--- src/rtl/branch_predictor_bht.sv ---
// Fetch-stage dynamic branch predictor: direct-mapped table of 2-bit saturating
// counters with a branch target buffer, looked up combinationally from PCF and
// trained one entry per cycle from the execute stage. Also keeps saturating
// counts of resolved branches and mispredictions.
//
// Ports:
//   clk, rst                       clock (rising edge), async active-high reset
//   PCF                            fetch PC to look up
//   Predict_branchF/targetF/hitF   combinational prediction for PCF
//   update_en                      execute-stage branch/jump resolved this cycle
//   PCE, takenE, jumpE, targetE    resolved instruction PC, outcome, JAL flag, taken target
//   prediction_correctE            execute stage found the prediction correct
//   branch_count, mispredict_count saturating performance counters
module branch_predictor_bht #(
  parameter int unsigned INDEX_BITS = 4,
  parameter int unsigned TAG_BITS   = 8
) (
  input  logic        clk,
  input  logic        rst,
  input  logic [31:0] PCF,
  output logic        Predict_branchF,
  output logic [31:0] Predict_targetF,
  output logic        Predict_hitF,
  input  logic        update_en,
  input  logic [31:0] PCE,
  input  logic        takenE,
  input  logic        jumpE,
  input  logic [31:0] targetE,
  input  logic        prediction_correctE,
  output logic [31:0] branch_count,
  output logic [31:0] mispredict_count
);

  localparam int unsigned ENTRIES = 1 << INDEX_BITS;
  localparam int unsigned TAG_LO  = INDEX_BITS + 2;
  localparam int unsigned TAG_HI  = TAG_LO + TAG_BITS - 1;

  localparam logic [1:0] CTR_STRONG_T = 2'b11;
  localparam logic [1:0] CTR_WEAK_T   = 2'b10;
  localparam logic [1:0] CTR_WEAK_NT  = 2'b01;
  localparam logic [1:0] CTR_STRONG_NT = 2'b00;

  logic                valid   [ENTRIES];
  logic [TAG_BITS-1:0] tags    [ENTRIES];
  logic [1:0]          ctrs    [ENTRIES];
  logic [31:0]         targets [ENTRIES];

  logic [INDEX_BITS-1:0] idx_f;
  logic [TAG_BITS-1:0]   tag_f;
  logic                  hit_f;
  logic [INDEX_BITS-1:0] idx_e;
  logic [TAG_BITS-1:0]   tag_e;
  logic                  hit_e;
  logic [1:0]            ctr_e;
  logic [1:0]            ctr_inc;
  logic [1:0]            ctr_dec;
  logic                  unused_pc_bits;

  // Byte offset and PC bits above the tag do not take part in indexing.
  assign unused_pc_bits = ^{PCF[1:0], PCF[31:TAG_HI+1], PCE[1:0], PCE[31:TAG_HI+1]};

  // Fetch lookup: zero latency, reads the table as it stands this cycle.
  assign idx_f           = PCF[INDEX_BITS+1:2];
  assign tag_f           = PCF[TAG_HI:TAG_LO];
  assign hit_f           = valid[idx_f] && (tags[idx_f] == tag_f);
  assign Predict_hitF    = hit_f;
  assign Predict_branchF = hit_f & ctrs[idx_f][1];
  assign Predict_targetF = hit_f ? targets[idx_f] : 32'h0;

  // Execute-side lookup for training.
  assign idx_e   = PCE[INDEX_BITS+1:2];
  assign tag_e   = PCE[TAG_HI:TAG_LO];
  assign hit_e   = valid[idx_e] && (tags[idx_e] == tag_e);
  assign ctr_e   = ctrs[idx_e];
  assign ctr_inc = (ctr_e == CTR_STRONG_T)  ? CTR_STRONG_T  : 2'(ctr_e + 2'd1);
  assign ctr_dec = (ctr_e == CTR_STRONG_NT) ? CTR_STRONG_NT : 2'(ctr_e - 2'd1);

  // Table training; a not-taken miss never allocates, a taken miss replaces the entry.
  always_ff @(posedge clk or posedge rst) begin
    if (rst) begin
      for (int i = 0; i < int'(ENTRIES); i++) begin
        valid[i]   <= 1'b0;
        tags[i]    <= '0;
        ctrs[i]    <= CTR_WEAK_NT;
        targets[i] <= 32'h0;
      end
    end else if (update_en) begin
      if (hit_e) begin
        if (jumpE) begin
          ctrs[idx_e]    <= CTR_STRONG_T;
          targets[idx_e] <= targetE;
        end else if (takenE) begin
          ctrs[idx_e]    <= ctr_inc;
          targets[idx_e] <= targetE;
        end else begin
          ctrs[idx_e]    <= ctr_dec;
        end
      end else if (takenE) begin
        valid[idx_e]   <= 1'b1;
        tags[idx_e]    <= tag_e;
        targets[idx_e] <= targetE;
        ctrs[idx_e]    <= jumpE ? CTR_STRONG_T : CTR_WEAK_T;
      end
    end
  end

  // Saturating performance counters.
  always_ff @(posedge clk or posedge rst) begin
    if (rst) begin
      branch_count     <= 32'h0;
      mispredict_count <= 32'h0;
    end else if (update_en) begin
      if (branch_count != 32'hFFFF_FFFF) begin
        branch_count <= branch_count + 32'd1;
      end
      if (!prediction_correctE && (mispredict_count != 32'hFFFF_FFFF)) begin
        mispredict_count <= mispredict_count + 32'd1;
      end
    end
  end

endmodule

--- config.mk ---
export PLATFORM = ihp-sg13g2
export DESIGN_NAME = branch_predictor_bht
export DESIGN_NICKNAME = d
export VERILOG_FILES = /design/src/rtl/branch_predictor_bht.sv
export SDC_FILE = /design/constraint.sdc
export NUM_CORES = 2
export LEC_CHECK = 0
export ABC_AREA = 1
export BUFFER_PORTS_ARGS = -buffer_cell sg13g2_buf_2
export CORE_ASPECT_RATIO = 0.6
export CORE_MARGIN = 35
export CORE_UTILIZATION = 40
export CTS_CLUSTER_DIAMETER = 200
export DETAILED_ROUTE_END_ITERATION = 16
export GPL_ROUTABILITY_DRIVEN = 1
export GPL_TIMING_DRIVEN = 0
export PLACE_DENSITY = 0.68
export SETUP_SLACK_MARGIN = 0.02
export SKIP_CTS_REPAIR_TIMING = 1
export SLEW_MARGIN = 20
export SYNTH_ARGS = -nofsm -noshare
export SYNTH_HDL_FRONTEND = slang
export SYNTH_SLANG_ARGS = --single-unit
--- constraint.sdc ---
create_clock -name clk -period 17.7 [get_ports clk]
set_input_delay 0.885 -clock clk [delete_from_list [all_inputs] [get_ports clk]]
set_output_delay 0.885 -clock clk [all_outputs]
set_load 0.01 [all_outputs]
# == Word level (Yosys, flattened, before mapping) ==
# Cells that the tools add are included.
# totals
out_inout_bits,98
elab_cells,140
ff_bits,752
# classes
n_bitwise,6
n_eq_ne,5
n_lt_le_gt_ge,3
n_addsub,4
reduce_logical,11
muxes,45
# ops
operator,count
$mux 512,3
$bwmux 512,1
$mux 32,8
$bmux 32 s4,1
$bwmux 128,1
$demux 32 s4,1
$bwmux 32,3
$add 32x1->32 const B,2
$bmux 8 s4,2
$ne 32x32->1 const B,2
$mux 8,5
$demux 8 s4,1
$or 32x32->32,1
$bmux 2 s4,2
$eq 8x8->1,2
$or 16x16->16,1
$mux 2,7
$ge 5x5->1 const B,2
$not 4->5,2
$bmux 1 s4,2
$demux 2 s4,1
$mux 1,6
$reduce_and 2->1,3
$lt 5x1->1 const B,1
other kinds (11),14

# == Logic depth before layout (Yosys ltp) ==
# logic_depth
word_depth,10
ltp_mapped,26
depth_no_buf,25

# == Least setup slack after synthesis ==
# No wires, ideal clock.
# synth_timing
path_type,input-to-output
startpoint,input port PCF[4]
endpoint,output port Predict_targetF[26]
t_arrival_ns,2.437
required_time_ns,16.815
cell_stages,14
path_slack_ns,14.378
cell_sequence,buf_1 > inv_1 > buf_1 > buf_1 > buf_1 > o21ai_1 > nand3_1 > nand3_1 > a21oi_1 > nand3_1 > nor2_1 > inv_1 > buf_1 > a21oi_1
# synth_via
elab_chain_len,7
elab_cells_between_ends,13
# synth_lines
item,line_no,text
"start, declared",20,"input logic [31:0] PCF,"
$not 4->5 (implied by the code) *,65,assign hit_f = valid[idx_f] && (tags[idx_f] == tag_f);
$bmux 8 s4,65,
$mux 8 (implied by the code) (2 in series),65,
$eq 8x8->1,65,
$logic_and 1x1->1 *,65,
via Predict_hitF,23,"output logic Predict_hitF,"
$mux 32 *,68,assign Predict_targetF = hit_f ? targets[idx_f] : 32'h0;
"end, declared",22,"output logic [31:0] Predict_targetF,"
# The timed path passes the listed nets; every way through them passes the cells marked *. The select of a mux whose other input is x is not followed.

# == Final worst setup path ==
# layout_timing
startpoint,input port PCF[4]
endpoint,output port Predict_targetF[29]
# layout_via
elab_chain_len,7
elab_cells_between_ends,13
# layout_lines
item,line_no
$not 4->5 (implied by the code) *,"65, 68"
$bmux 8 s4,65
$mux 8 (implied by the code) (2 in series),65
$eq 8x8->1,65
$logic_and 1x1->1,65
$mux 32 *,68
# Mark *: on every way between the ends. The rest lies on a longest branch, timed or not. The select of a mux whose other input is x is not followed.

==> out/results.tsv <==
metric	value	unit
setup violators final	0	
synthesized instance count	4452	
tap cell count	0	
Fmax	177	MHz
vias in the first global route	36500	
CTS tree	done	
CTS sink cnt	752	
HP Class	reg -> reg	
Die W	603	um
share of cells above drive strength 1	7.27	%
crit-path max FO	8	
# DRC	0	
family with the most delay on the worst path	buffers and inverters	
syn avg cell area	15.3	um^2
worst skew pair latency	0.37	ns
footprint of the multi-input gates	0.0262	mm^2
unrepaired setup endpoints after global routing	no	
Post-DRT Antenna Nets	0	
share of the synthesized area in the top cell type	54.0	%
post-synthesis sequential area ratio	54.0	%
Critical Path AT	4.75	ns
max-fanout violation count	1	
ANT cells	0	
post-layout utilization of the core	46.7	%
grt ovf	0	
Worst-Margin Slew	0.547	ns
status	complete, but fails checks	
die area	0.235	mm^2
Leakage	6.00	uW
Initial Utilization	40.8	%
non-filler cells, final	5196	
pin count of the biggest net entering global routing	17	
gr usage total	12.1	%
Final Cycle Share	31.9	%
Rows	83	
Synth Register Bits	752	
failing checks	fanout limit	
Ys Warns	1	
htree depth	4	
cts bufs inserted	111	
clk buf depth	3	
Post-Syn Area	0.0682	mm^2
Max stage delay on crit path	0.39	ns
Tmin final	5.64	ns
global-route wire length before repair	315	mm
maximum vdd ir drop	1.39	mV
Core Area	0.167	mm^2
CTS clk-pin slew, worst paths	0.02	ns
Post-DP HPWL	183	mm
Slew headroom	78.2	%
Post-synth top flop	dfrbpq_1	
root buf cell	buf_16	
Detailed Route WL	229	mm
Buf/Inv on CP	14	
mean routed wirelength per cell	44.0	um
R2R Setup Slk	13.93	ns
CP Cell Sequence	buf_1, buf_1, buf_1, buf_1, buf_1, buf_1, buf_1, buf_1, buf_1, buf_1, buf_1, buf_1, buf_1, a21oi_1, o21ai_1, nand3_1, a21oi_1, nor2_1, buf_2	
area grow syn2layout	14.6	%
Setup Skew	0.0301	ns
Pre-antenna DRT Iters	5	
initial antenna violation count	0	
GP Congestion	0.513	
Cells after DPL	5083	
total negative slack	0	ns
crit path launch type	input port	
via count	37100	
CP max stage cell	buf_1	
Critical Path RT	16.82	ns
Nets	5298	
register area	0.0368	mm^2
crit-path most repeated cell	buf_1	
Synth area leaders	dfrbpq_1 (54%), o21ai_1 (12%), nand2_1 (9.0%)	
CP Capture Type	output pin	
max-cap viol count	0	
Filler Cell Count	9866	
Final Power	4750	uW
endpoints failing hold	0	
die height	390	um
DR iter-0 viols	3168	
Post-synth top cells	o21ai_1 (917), nand2_1 (844), dfrbpq_1 (752)	
Port Buffers	153	
most frequent cell after synthesis	o21ai_1	
post-synth cell types	33	
Slew Viols, Final	0	
Synth area leader	dfrbpq_1	
Fin Hold WS	0.286	ns
Syn Nets	4554	
power density cells	60.8	mW/mm^2
post-DR vias/cell	7.14	
Crit Path Category	in -> out	
I/O pin total	200	
## where the power goes
group / switching, uW / internal, uW / total [uW]
clock network: 523 / 927 / 1460
logic: 307 / 191 / 498
registers: 123 / 2670 / 2800
total: 953 / 3790 / 4750
## logic make-up after synthesis
kind of cell,after synthesis,synth area share (%)
simple gates,1552,18.3
compound gates,1344,18.2
flops,752,54.0
buf+inv,721,7.55
xor+xnor,63,1.34
mux,20,0.532
## metrics by stage
step	setup slack [ns]	instance area (um^2)
final	12.06	78100
after global routing	12.11	78100
after CTS	12.40	78100
after detailed placement	12.32	73000
after global placement	-1.79	69600
after floorplan	4.00	68200
## placed cells by master, fill, tap and decap left out, types with 2 or more instances in the layout
cell,instances
nor3_1,17
buf_1,767
buf_16,115
o21ai_1,917
and3_1,2
and2_1,2
nor2_1,81
mux2_1,20
a22oi_1,97
buf_4,30
xor2_1,14
nor3_2,6
a21o_1,6
nor2b_1,15
inv_1,330
buf_8,6
a21oi_1,323
nand3_1,348
nand4_1,10
nand2b_1,212
nand2_1,844
nor4_1,7
xnor2_1,49
dfrbpq_1,752
nor2_2,2
or4_1,2
buf_2,216
## layer usage
layer / up-vias / routed length (um) / GRT usage, % / share of wire (%)
Metal2: 17500 / 85300 / 22.1 / 37
Metal3: 2277 / 120000 / 23.7 / 52
Metal1: 16900 / - / - / -
Metal4: 385 / 14300 / 0.612 / 6.2
Metal5: - / 9510 / 1.44 / 4.2
## area by class of cell
class / instances / area share (%)
Inverter: 331 / 2.31
Multi-Input combinational cell: 2979 / 33.5
Sequential cell: 752 / 47.1
Timing Repair Buffer: 631 / 6.22
Buffer: 390 / 4.27
Clock buffer: 113 / 6.56
## worst register-to-register path, stage delays in order (launching register included)
cell	delay [ns]
dfrbpq_1	0.23
a22oi_1	0.11
a21oi_1	0.14
nor3_1	0.18
nand2b_1	0.11
nand2_1	0.05
nand3_1	0.13
nor4_1	0.25
nand4_1	0.16
buf_2	0.14
nor2_1	0.18
inv_1	0.19
a21oi_1	0.11
buf_2	0.15
buf_2	0.13
buf_1	0.22
nand2_1	0.11
buf_4	0.12
buf_1	0.29
buf_2	0.24
buf_1	0.26
nand2_1	0.08
o21ai_1	0.06
## flip-flops by register name, indices dropped and copies added (netlist names)
name / count
targets: 512
tags: 128
branch_count: 32
ctrs: 32
mispredict_count: 32
valid: 16
## worst paths after layout
check	cells past startpoint	start	endpoint
hold reg to reg	2	targets[227]$_DFFE_PP0P_	targets[227]$_DFFE_PP0P_
setup / recovery	19	PCF[4]	Predict_targetF[29]
min in group asynchronous	5	rst	targets[290]$_DFFE_PP0P_
hold / removal	2	targets[227]$_DFFE_PP0P_	targets[227]$_DFFE_PP0P_
setup reg to reg	22	tags[126]$_DFFE_PP0P_	targets[49]$_DFFE_PP0P_
max in group asynchronous	8	rst	tags[21]$_DFFE_PP0P_
No activity file was read; power rests on OpenSTA's default activity.
